===== src/rtl/rr_mux4to1.sv =====
// Round-robin 4-to-1 valid/ready stream mux with one registered output stage.
// Define RR_MUX_FIXED_PRIO_EN for fixed priority (channel 0 highest) instead of round-robin.
module rr_mux4to1 #(
  parameter int DATA_W = 8
) (
  input  logic              clk,
  input  logic              rst,
  input  logic [3:0]        in_valid,
  input  logic [4*DATA_W-1:0] in_data,
  output logic [3:0]        in_ready,
  output logic              out_valid,
  output logic [DATA_W-1:0] out_data,
  output logic [1:0]        out_sel,
  input  logic              out_ready
);

  logic              out_valid_q, out_valid_d;
  logic [DATA_W-1:0] out_data_q, out_data_d;
  logic [1:0]        out_sel_q, out_sel_d;
  logic [1:0]        start_idx;
  logic              found;
  logic [1:0]        win_idx;
  logic [DATA_W-1:0] win_data;
  logic              can_accept;
  logic              accept;

`ifdef RR_MUX_FIXED_PRIO_EN
  assign start_idx = 2'd0;
`else
  logic [1:0] ptr_q, ptr_d;
  assign start_idx = ptr_q;
`endif

  // Search from start_idx upward, wrapping mod 4; first valid channel wins.
  always_comb begin
    logic [1:0] idx;
    found    = 1'b0;
    win_idx  = '0;
    win_data = '0;
    for (int unsigned i = 0; i < 4; i++) begin
      idx = start_idx + 2'(i);
      if (!found && in_valid[idx]) begin
        found    = 1'b1;
        win_idx  = idx;
        win_data = in_data[int'(idx)*DATA_W +: DATA_W];
      end
    end
  end

  assign can_accept = !out_valid_q || out_ready;
  // rst gates the handshake so nothing is accepted while reset is asserted.
  assign accept     = found && can_accept && !rst;
  assign in_ready   = accept ? (4'b0001 << win_idx) : 4'b0000;

  always_comb begin
    out_valid_d = out_valid_q;
    out_data_d  = out_data_q;
    out_sel_d   = out_sel_q;
    if (accept) begin
      out_valid_d = 1'b1;
      out_data_d  = win_data;
      out_sel_d   = win_idx;
    end else if (out_ready) begin
      out_valid_d = 1'b0;
    end
  end

`ifndef RR_MUX_FIXED_PRIO_EN
  always_comb begin
    ptr_d = ptr_q;
    if (accept) begin
      ptr_d = win_idx + 2'd1;
    end
  end

  always_ff @(posedge clk or posedge rst) begin
    if (rst) begin
      ptr_q <= '0;
    end else begin
      ptr_q <= ptr_d;
    end
  end
`endif

  always_ff @(posedge clk or posedge rst) begin
    if (rst) begin
      out_valid_q <= 1'b0;
      out_data_q  <= '0;
      out_sel_q   <= '0;
    end else begin
      out_valid_q <= out_valid_d;
      out_data_q  <= out_data_d;
      out_sel_q   <= out_sel_d;
    end
  end

  assign out_valid = out_valid_q;
  assign out_data  = out_data_q;
  assign out_sel   = out_sel_q;

endmodule


===== config.mk =====
export PLATFORM = asap7
export DESIGN_NAME = rr_mux4to1
export DESIGN_NICKNAME = d
export VERILOG_FILES = /design/src/rtl/rr_mux4to1.sv
export SDC_FILE = /design/constraint.sdc
export NUM_CORES = 1
export LEC_CHECK = 0
export BUFFER_PORTS_ARGS = -buffer_cell BUFx4_ASAP7_75t_R
export CAP_MARGIN = 15
export CORE_MARGIN = 1.5
export CORE_UTILIZATION = 55
export CORNER = WC
export CTS_BUF_LIST = BUFx16f_ASAP7_75t_R
export DETAILED_ROUTE_END_ITERATION = 8
export PLACE_DENSITY_LB_ADDON = 0.3
export SYNTH_ARGS = -nofsm -noshare
export SYNTH_HDL_FRONTEND = slang
export SYNTH_SLANG_ARGS = --single-unit

===== constraint.sdc =====
# times in ps, capacitances in fF
create_clock -name clk -period 452 [get_ports clk]
set_input_delay 22.6 -clock clk [delete_from_list [all_inputs] [get_ports clk]]
set_output_delay 22.6 -clock clk [all_outputs]
set_load 1 [all_outputs]

After elaboration in Yosys (flattened, before gate mapping):

Cells that the tools add are included.

* reductions and logical operators: 12
* equal/unequal tests: 0
* multipliers: 0
* add/subtract/negate cells: 4
* divide/modulo/power cells: 0
* multiplexer cells: 23
* bitwise operators: 0
* shift operators: 5
* order comparisons: 4

Operator list (count)
* $shiftx A32 B6 Y8: 4
* $mux W8: 4
* $lt A2 B3 Y1 const B: 4
* $mux W1: 10
* $bmux W1 S2: 4
* $mux W2: 4
* $logic_and A1 B1 Y1: 5
* $logic_not A1 Y1: 5
* $add A2 B1 Y2 const B: 2
* $add A2 B2 Y2 const B: 2
* $mux W4: 1
* $shl A1 B2 Y4 const A: 1
* $reduce_bool A2 Y1: 1
* $logic_or A1 B1 Y1: 1

* memory bits (read-only): 0
* latch bits: 0
* register bits after elaboration: 13
* word-level logic and storage cells: 52
* memories: 0
* bits in writable memories: 0
* input port bits: 39

Longest topological paths before layout:

Gate-level depths: netlist (run 1).

* depth after elaboration: 15
* depth in mapped cells: 7
* gate-level depth less buffers: 6

Worst setup path before layout (run 1):

No wires, ideal clock.

* path kind: register to register
* from: register ptr_q[1]
* to: register out_data_q[0], in the netlist out_data[0]
* buffers on the path: 2
* slack: 21.8 ps
* period minus slack after synthesis: 430.2 ps
* arrival time: 390.7 ps
* data required time: 412.5 ps
* stages on the path, launching flop included: 8
* cells stage by stage: DFFASRHQNx1 INVx2 BUFx4f BUFx4f AOI21x1 OA33x2 OA211x2 AOI22x1

* word-level cells in the longest chain between the ends: 14

RTL lines
* start: declaration: line 30 `logic [1:0] ptr_q, ptr_d;`
* start signal: assignment: line 80 `ptr_q <= ptr_d;`
* branches (longest 14 deep; another with $add A2 B1 Y2)
* end signal: assignment: line 92 `out_data_q <= out_data_d;`
* end: declaration: line 18 `logic [DATA_W-1:0] out_data_q, out_data_d;`

Several ways; the timed one is not identified. The select of a mux whose other input is x is not followed.
A chain may end at the register's enable or synchronous reset.

Worst setup path in the final report (run 1):

* from: register ptr_q[1]
* to: register out_data_q[3], in the netlist out_data[3]

Same word-level chain as after synthesis.

==> impl_metrics.tcl, run 1 <==
set metrics [dict create \
    status "complete, no violations" \
    hold_ws_ps 23.8 \
    seqPwrFrac 0.138 \
    cts_buffer_depth 2 \
    async_flop_share 1.00 \
    setup_violations 0 \
    end_kind "flop" \
    fmax_ghz 2.23 \
    synth_top_area_frac 0.174 \
    p_leak_nw 450 \
    crit_buf_inv 2 \
    port_buffers 53 \
    fin_tns_setup_ps 0 \
    nFillCells 250 \
    wl_per_cell_um 1.81 \
    clkSinkCount 13 \
    core_area_um2 50.0 \
    skew_ps 1.57 \
    die_x_um 10.2 \
    max_cap_violations 0 \
    avgViaCountPerCell 7.00 \
    first_iter_violations 57 \
    netlist_top_cells_count "AND2x2 (41), INVx1 (29), AO21x1 (24), OA211x2 (24), AOI21x1 (22)" \
    dpl_cell_area_um2 35.3 \
    crit_type "reg2reg" \
    crit_fanout 13 \
    hold_class "in2reg" \
    hold_viol 0 \
    synthTopCellsByArea "DFFASRHQNx1 (17%), AND2x2 (13%), OA211x2 (9.9%)" \
    cts.reportedPaths.clkPinSlew_ps 12 \
    grt_overflow 0 \
    swShare 0.377 \
    cts_hold_buf 0 \
    path_cells "BUFx6f > BUFx3 > AO21x1 > OA21x2 > OA33x2 > OA211x2 > AOI22x1" \
    n_antenna_cell 0 \
    area_delta_synth_final_pct 34.8 \
    fin_nets 376 \
    antenna_left 0 \
    synth_top_cell_by_area "DFFASRHQNx1" \
    drv_slew 0 \
    gp_congestion 0.508 \
    drive_gt1_frac 0.563 \
    utilization 0.762 \
    first_global_vias 2444 \
    start_util 0.565 \
    cp_slowest_cell "DFFASRHQNx1" \
    yosysWarnings 1 \
    die_h_um 10.2 \
    critPathTopFamily "compound AO/OA/AOI/OAI gates" \
    cts-root-buf "BUFx16f" \
    rows 26 \
    numCtsBuffers 3 \
    power.density_nw_per_um2 10200 \
    internal_power_uw 243 \
    worstMarginPinSlew_ps 116 \
    num_vias 2717 \
    grt_use_total 0.0833 \
    worstSetupStartpointType "flop" \
    p_switching_uw 147 \
    drt-pass1-iter-count 3 \
    arrival_ps 463 \
    cts_tree "built" \
    fin_crit_ps 448 \
    final_cells 388 \
    place_inst 373 \
    grt_max_degree 39 \
    crit_path_max_incr_delay_ps 91 \
    ys_types 28 \
    netlist_area_um2 28.3 \
    vdd_drop_max_mv 3.44 \
    num_io_pins 54 \
    dp.final_hpwl_um 524 \
    syn_avg_cell_area_um2 0.108 \
    yosys.cell_count.top_type "AND2x2" \
    htreeDepth 1 \
    p_clk_frac 0.123 \
    die_area_um2 103 \
    final_area_um2 38.1 \
    grt_pass1_wl_um 1120 \
    clock_latency_ps 49 \
    p_comb_frac 0.739 \
    fin_crit_sh 0.992 \
    netlist_instances 262 \
    slew-limit-headroom 0.636 \
    wirelength_um 703 \
    drc 0 \
    ys_ff_latch 13 \
    cp_data_required_time_ps 466 \
    ys_seq_area_frac 0.174 \
    synth_flop_cell "DFFASRHQNx1" \
]
layout by cell type, fill, tap and decap left out, drive strengths merged:
cell       instances
OA211             24
NOR2               3
AOI21             22
AO21              24
XNOR2              1
OR4                2
AO211              1
OA21              17
TIEHI             13
AND3               5
OAI21              3
AO32               2
DFFASRHQN         13
OR2                9
AOI22              8
OA22               1
BUF               81
NAND2             14
OR3               13
OA33               7
AND2              41
INV               31
OR5                1
cell type report:
cell class,instances,area (µm²),area share
timing repair buffer,78,8.21,0.215
inverter,30,1.37,0.0360
multi-input combinational,198,20.5,0.538
tap,52,1.52,0.0398
tie,13,0.569,0.0149
sequential,13,4.93,0.129
clock inverter,1,0.0437,0.00115
clock buffer,3,0.962,0.0252
sequential cells by signal, indices dropped and copies added, names as in the netlist:
signal and flops:
ptr_q 2, out_valid 1, out_data 8, out_sel 2
logic make-up after synthesis:
logic type,Yosys count,share of synthesized area
simple gates,88,0.276
flops,13,0.174
compound gates,109,0.437
buf+inv,50,0.105
other cells,1,0.00155
xor+xnor,1,0.00567
stage by stage:
stage	setup WS, ps	power, mW
after floorplan	21.8	0.266
after global placement	3.59	0.309
after detailed placement	-1.08	0.312
after CTS	5.39	0.375
after global routing	-2.55	0.404
final	3.72	0.390
power by group through the flow:
| stage | Combinational [mW] | Sequential, mW | Clock, mW |
|---|---|---|---|
| 6_report | 0.288 | 0.0538 | 0.0478 |
| 5_1_grt | 0.301 | 0.0545 | 0.0484 |
| 4_1_cts | 0.274 | 0.0533 | 0.0476 |
| 3_5_place_dp | 0.258 | 0.0542 | 0 |
| 3_3_place_gp | 0.255 | 0.0541 | 0 |
| 2_1_floorplan | 0.214 | 0.0526 | 0 |
layer usage:
layer | GRT usage | vias to the layer above | wire length [µm]
M4 | 0.0228 | 35 | 85
M3 | 0.167 | 204 | 342
M2 | 0.184 | 1416 | 235
M5 | 0.0303 | 0 | 39
M1 | - | 1062 | -
M7 | 0 | - | 0
M6 | 0 | 0 | 0
worst register-to-register path, stage delays in order, from the launching register on:
cell and delay [ps]:
DFFASRHQNx1 91, BUFx6f 39, BUFx3 45, AO21x1 41, OA21x2 53, OA33x2 61
OA211x2 60, AOI22x1 24
worst paths after layout:
check | startpoint | to | slack [ps] | cells past startpoint
min in group asynchronous | rst | out_valid$_DFFE_PP0P_ | 35 | 3
worst min register to register | out_sel[0]$_DFFE_PP0P_ | out_sel[0]$_DFFE_PP0P_ | 83 | 1
max in group asynchronous | rst | out_data[1]$_DFFE_PP0P_ | 393 | 3
worst max register to register | ptr_q[1]$_DFFE_PP0P_ | out_data[3]$_DFFE_PP0P_ | 4 | 7
worst max-delay path | ptr_q[1]$_DFFE_PP0P_ | out_data[3]$_DFFE_PP0P_ | 4 | 7
worst min-delay path | out_ready | out_valid$_DFFE_PP0P_ | 24 | 3
repair_timing:
action                                  in CTS  in global routing
gates resized for setup                     12                  8
cloned                                       1                  1
setup buffers                                5                  4
pin swaps                                    0                  3
endpoints found under the setup margin       6                  9
No activity file was read; power rests on OpenSTA's default activity.
==> inputs of run 2 (changes only) <==
==> constraint.sdc (replaced) <==
# times in ps, capacitances in fF
create_clock -name clk -period 452 [get_ports clk]
set_input_delay 22.6 -clock clk [delete_from_list [all_inputs] [get_ports clk]]
set_output_delay 22.6 -clock clk [all_outputs]
set_load 2 [all_outputs]
==> impl_metrics.tcl, run 2 (same netlist as run 1, synthesis figures left out) <==
set metrics [dict create \
    status "finished with violations" \
    violations "negative setup slack" \
    nFillCells 253 \
    first_global_vias 2530 \
    cts-root-buf "BUFx16f" \
    rows 26 \
    num_vias 2709 \
    antenna_left 0 \
    cts_tree "built" \
    path_depth 7 \
    dp.final_hpwl_um 519 \
    grt_overflow 0 \
    die_h_um 10.2 \
    reg2reg_from "ptr_q[1]$_DFFE_PP0P_" \
    drive_gt1_frac 0.567 \
    drv_slew 0 \
    m4_length_um 77 \
    top_layer_used "M5" \
    power.density_nw_per_um2 10200 \
    grt_pass1_wl_um 1100 \
    critPathTopFamily "compound AO/OA/AOI/OAI gates" \
    grt_use_total 0.0805 \
    die_area_um2 103 \
    end_kind "flop" \
    wirelength_um 671 \
    p_leak_nw 455 \
    reg2reg_to "out_data[1]$_DFFE_PP0P_" \
    clkSinkCount 13 \
    crit_path_max_incr_delay_ps 115 \
    wl_m2_um 223 \
    gp_congestion 0.512 \
    fin_nets 377 \
    grt_max_degree 39 \
    num_io_pins 54 \
    crit_type "reg2reg" \
    fmax_ghz 2.17 \
    final_common_cell "BUFx4" \
    vdd_drop_max_mv 3.19 \
    wl_m3_um 332 \
    htreeDepth 1 \
    port_buffers 53 \
    startpoint "ptr_q[1]$_DFFE_PP0P_" \
    worstSetupEndpoint "out_data[1]$_DFFE_PP0P_" \
    dpl_cell_area_um2 35.3 \
    drc 0 \
    rr_worst_depth 7 \
    largest_reg_flops 8 \
    clock_latency_ps 49 \
    die_x_um 10.2 \
    worst_slack_ps -8.24 \
    cts_hold_buf 0 \
    numCtsBuffers 3 \
    fin_crit_sh 1.02 \
    drt-pass1-iter-count 4 \
    layout_common_cells "BUFx4 (50), AND2x2 (39), INVx1 (29)" \
    max_cap_violations 0 \
    r2r_slack_ps -8 \
    fin_crit_ps 460 \
    worstMarginPinSlew_ps 93.5 \
    cp_slowest_cell "DFFASRHQNx1" \
    first_iter_violations 59 \
    core_area_um2 50.0 \
    worstSetupStartpointType "flop" \
    final_area_um2 38.3 \
    post-place-ws_ps 1.66 \
    path_cells "INVx2 > BUFx6f > OR3x1 > AND2x4 > OA33x2 > OA211x2 > AOI22x1" \
    n_antenna_cell 0 \
    arrival_ps 475 \
    cts_buffer_depth 2 \
    area_delta_synth_final_pct 35.5 \
    hold_viol 0 \
    crit_fanout 8 \
    utilization 0.766 \
    start_util 0.565 \
    cp_data_required_time_ps 466 \
    skew_ps 1.15 \
    cts.reportedPaths.clkPinSlew_ps 12 \
    wl_per_cell_um 1.72 \
    hold_class "in2reg" \
    avgViaCountPerCell 6.96 \
    rsz0062_at_grt "true" \
    slew-limit-headroom 0.708 \
    crit_buf_inv 2 \
    setup_violations 8 \
]
[run 2: area by class of cell]
class | count | area (µm²) | share of cell area
Tie cell | 13 | 0.569 | 0.0148
Timing Repair Buffer | 79 | 8.31 | 0.217
Clock inverter | 1 | 0.0437 | 0.00114
Sequential cell | 13 | 4.93 | 0.129
Clock buffer | 3 | 0.962 | 0.0251
Tap cell | 52 | 1.52 | 0.0396
Multi-Input combinational cell | 198 | 20.6 | 0.539
Inverter | 30 | 1.34 | 0.0350
[run 2: worst min-delay path by stage]
stage / start / end / slack [ps] / cells after the start
after global placement: out_ready / out_valid$_DFFE_PP0P_ / 75 / 3
after global routing: out_ready / out_valid$_DFFE_PP0P_ / 26 / 3
after CTS: out_ready / out_valid$_DFFE_PP0P_ / 23 / 3
after detailed placement: out_ready / out_valid$_DFFE_PP0P_ / 75 / 3
after floorplan: out_ready / out_valid$_DFFE_PP0P_ / 38 / 2
final: out_ready / out_valid$_DFFE_PP0P_ / 23 / 3
[run 2: per-layer routing]
metal,global-route usage,up-vias
M5,0.0274,0
M2,0.169,1429
M7,0,-
M3,0.168,184
M1,-,1064
M4,0.0244,32
M6,0,0
[run 2: stage by stage]
step | hold WS [ps] | cells | power [mW] | setup TNS [ps]
6_report | 23.2 | 389 | 0.392 | -45.5
4_1_cts | 22.8 | 381 | 0.377 | -11.7
3_3_place_gp | 74.6 | 373 | 0.313 | 0
5_1_grt | 25.9 | 389 | 0.406 | -123
3_5_place_dp | 75.3 | 373 | 0.316 | 0
2_1_floorplan | 37.7 | 274 | 0.271 | 0
[run 2: worst min-delay path, delay by kind of cell]
family | cells | cell delay [ps]
buffers and inverters | 2 | 40
AO/OA/AOI/OAI | 1 | 28
[run 2: power by group]
| group | switching (mW) | internal (mW) |
|---|---|---|
| Clock | 0.0118 | 0.0361 |
| Combinational | 0.127 | 0.162 |
| Sequential | 0.0107 | 0.0443 |
[run 2: what timing repair did]
item,4_1_cts,5_1_grt
gates cloned,1,0
setup buffers,3,8
endpoints found under the hold margin,0,0
gates resized for setup,14,18
endpoints found under the setup margin,4,12
pin swaps,1,19
==> inputs of run 3 (changes only) <==
==> constraint.sdc (replaced) <==
# times in ps, capacitances in fF
create_clock -name clk -period 452 [get_ports clk]
set_input_delay 67.8 -clock clk [delete_from_list [all_inputs] [get_ports clk]]
set_output_delay 67.8 -clock clk [all_outputs]
set_load 2 [all_outputs]
==> impl_metrics.tcl, run 3 (same netlist as run 1, synthesis figures left out) <==
set metrics [dict create \
    status "finished with violations" \
    violations "negative setup slack" \
    die_x_um 10.2 \
    rsz0062_at_grt "true" \
    place_inst 375 \
    final_cells 395 \
    whs_path_depth 3 \
    htreeDepth 1 \
    power_uw 392 \
    clkSinkCount 13 \
    drc 0 \
    drt-pass1-iter-count 4 \
    gp_congestion 0.510 \
    post-place-ws_ps -1.49 \
    worst_slack_ps -24.9 \
    crit_fanout 5 \
    hold_ws_ps 69.1 \
    dp.final_hpwl_um 517 \
    port_buffers 53 \
    grt_use_total 0.0800 \
    die_h_um 10.2 \
    p_leak_nw 449 \
    num_vias 2744 \
    cts.reportedPaths.clkPinSlew_ps 12 \
    end_kind "primary output" \
    drv_slew 0 \
    numCtsBuffers 3 \
    power.density_nw_per_um2 10300 \
    path_cells "BUFx6f > NOR2x2 > AO211x2 > OA211x2 > OR3x1 > INVx1 > BUFx6f" \
    num_io_pins 54 \
    core_area_um2 50.0 \
    final_common_cell "BUFx4" \
    wl_per_cell_um 1.76 \
    arrival_ps 409 \
    cp_slowest_cell "DFFASRHQNx1" \
    grt_overflow 0 \
    fin_tns_setup_ps -179 \
    utilization 0.763 \
    hold_class "in2reg" \
    clock_latency_ps 49 \
    setup_violations 11 \
    rr_worst_depth 9 \
    worstSetupStartpointType "flop" \
    avgViaCountPerCell 6.95 \
    cts_tree "built" \
    nFillCells 275 \
    final_area_um2 38.2 \
    first_iter_violations 87 \
    die_area_um2 103 \
    drive_gt1_frac 0.569 \
    slew-limit-headroom 0.675 \
    dpl_cell_area_um2 35.5 \
    hold_viol 0 \
    skew_ps 1.59 \
    max_cap_violations 0 \
    grt_pass1_wl_um 1090 \
    first_global_vias 2512 \
    cts-root-buf "BUFx16f" \
    rows 26 \
    grt_max_degree 37 \
    crit_type "reg2out" \
    largest_reg_flops 8 \
    cts_hold_buf 0 \
    start_util 0.565 \
    worstMarginPinSlew_ps 104 \
    wirelength_um 694 \
    fin_nets 383 \
    n_antenna_cell 0 \
    area_delta_synth_final_pct 35.1 \
    cp_data_required_time_ps 384 \
    cts_buffer_depth 2 \
    crit_path_max_incr_delay_ps 102 \
    fin_crit_ps 477 \
    crit_top_cell "BUFx6f" \
    antenna_left 0 \
    vdd_drop_max_mv 2.77 \
    layout_common_cells "BUFx4 (49), AND2x2 (41), INVx1 (29)" \
    fmax_ghz 2.10 \
    fin_crit_sh 1.06 \
]
run 3: layout make-up:
cell class | count | area [µm²] | area share
multi-input cells | 198 | 20.5 | 0.535
clock inverters | 1 | 0.0437 | 0.00115
tie cells | 13 | 0.569 | 0.0149
well taps | 52 | 1.52 | 0.0397
repair buffers | 85 | 8.38 | 0.219
flip-flops and latches | 13 | 4.93 | 0.129
inverters | 30 | 1.34 | 0.0351
clock buffers | 3 | 0.962 | 0.0252
run 3: path summary, 6_finish.rpt:
| kind | start | end | slack, ps |
|---|---|---|---|
| worst max-delay path | ptr_q[1]$_DFFE_PP0P_ | in_ready[0] | -25 |
| worst min-delay path | out_ready | out_valid$_DFFE_PP0P_ | 69 |
| worst max register to register | ptr_q[1]$_DFFE_PP0P_ | out_data[3]$_DFFE_PP0P_ | -20 |
| worst min register to register | out_sel[0]$_DFFE_PP0P_ | out_sel[0]$_DFFE_PP0P_ | 83 |
| max in group asynchronous | rst | out_data[7]$_DFFE_PP0P_ | 346 |
| min in group asynchronous | rst | out_valid$_DFFE_PP0P_ | 82 |
run 3: what timing repair did:
item                                    4_1_cts  5_1_grt
cloned                                        1        1
pin swaps                                     3        3
endpoints found under the setup margin        4       12
resized for setup                            14        3
setup buffers                                10        4
run 3: power breakdown:
| part | switching (mW) | internal, mW |
|---|---|---|
| combinational | 0.129 | 0.160 |
| sequential | 0.0104 | 0.0443 |
| clock | 0.0114 | 0.0361 |
| total | 0.151 | 0.240 |
run 3: worst max-delay path, delay by kind of cell, from the launching register on:
kind                   cells  cell delay, ps
flip-flops                 1             102
buffers and inverters      3              88
AND/OR/NAND/NOR            2              66
AO/OA/AOI/OAI              2             102
run 3: metal layers:
layer	GRT usage	up-vias	part of all wire	wire length (µm)
M7	0	-	0	0
M6	0	0	0	0
M5	0.0278	0	0.056	39
M4	0.0244	33	0.13	93
M3	0.167	221	0.47	329
M2	0.168	1414	0.33	232
M1	-	1076	-	-
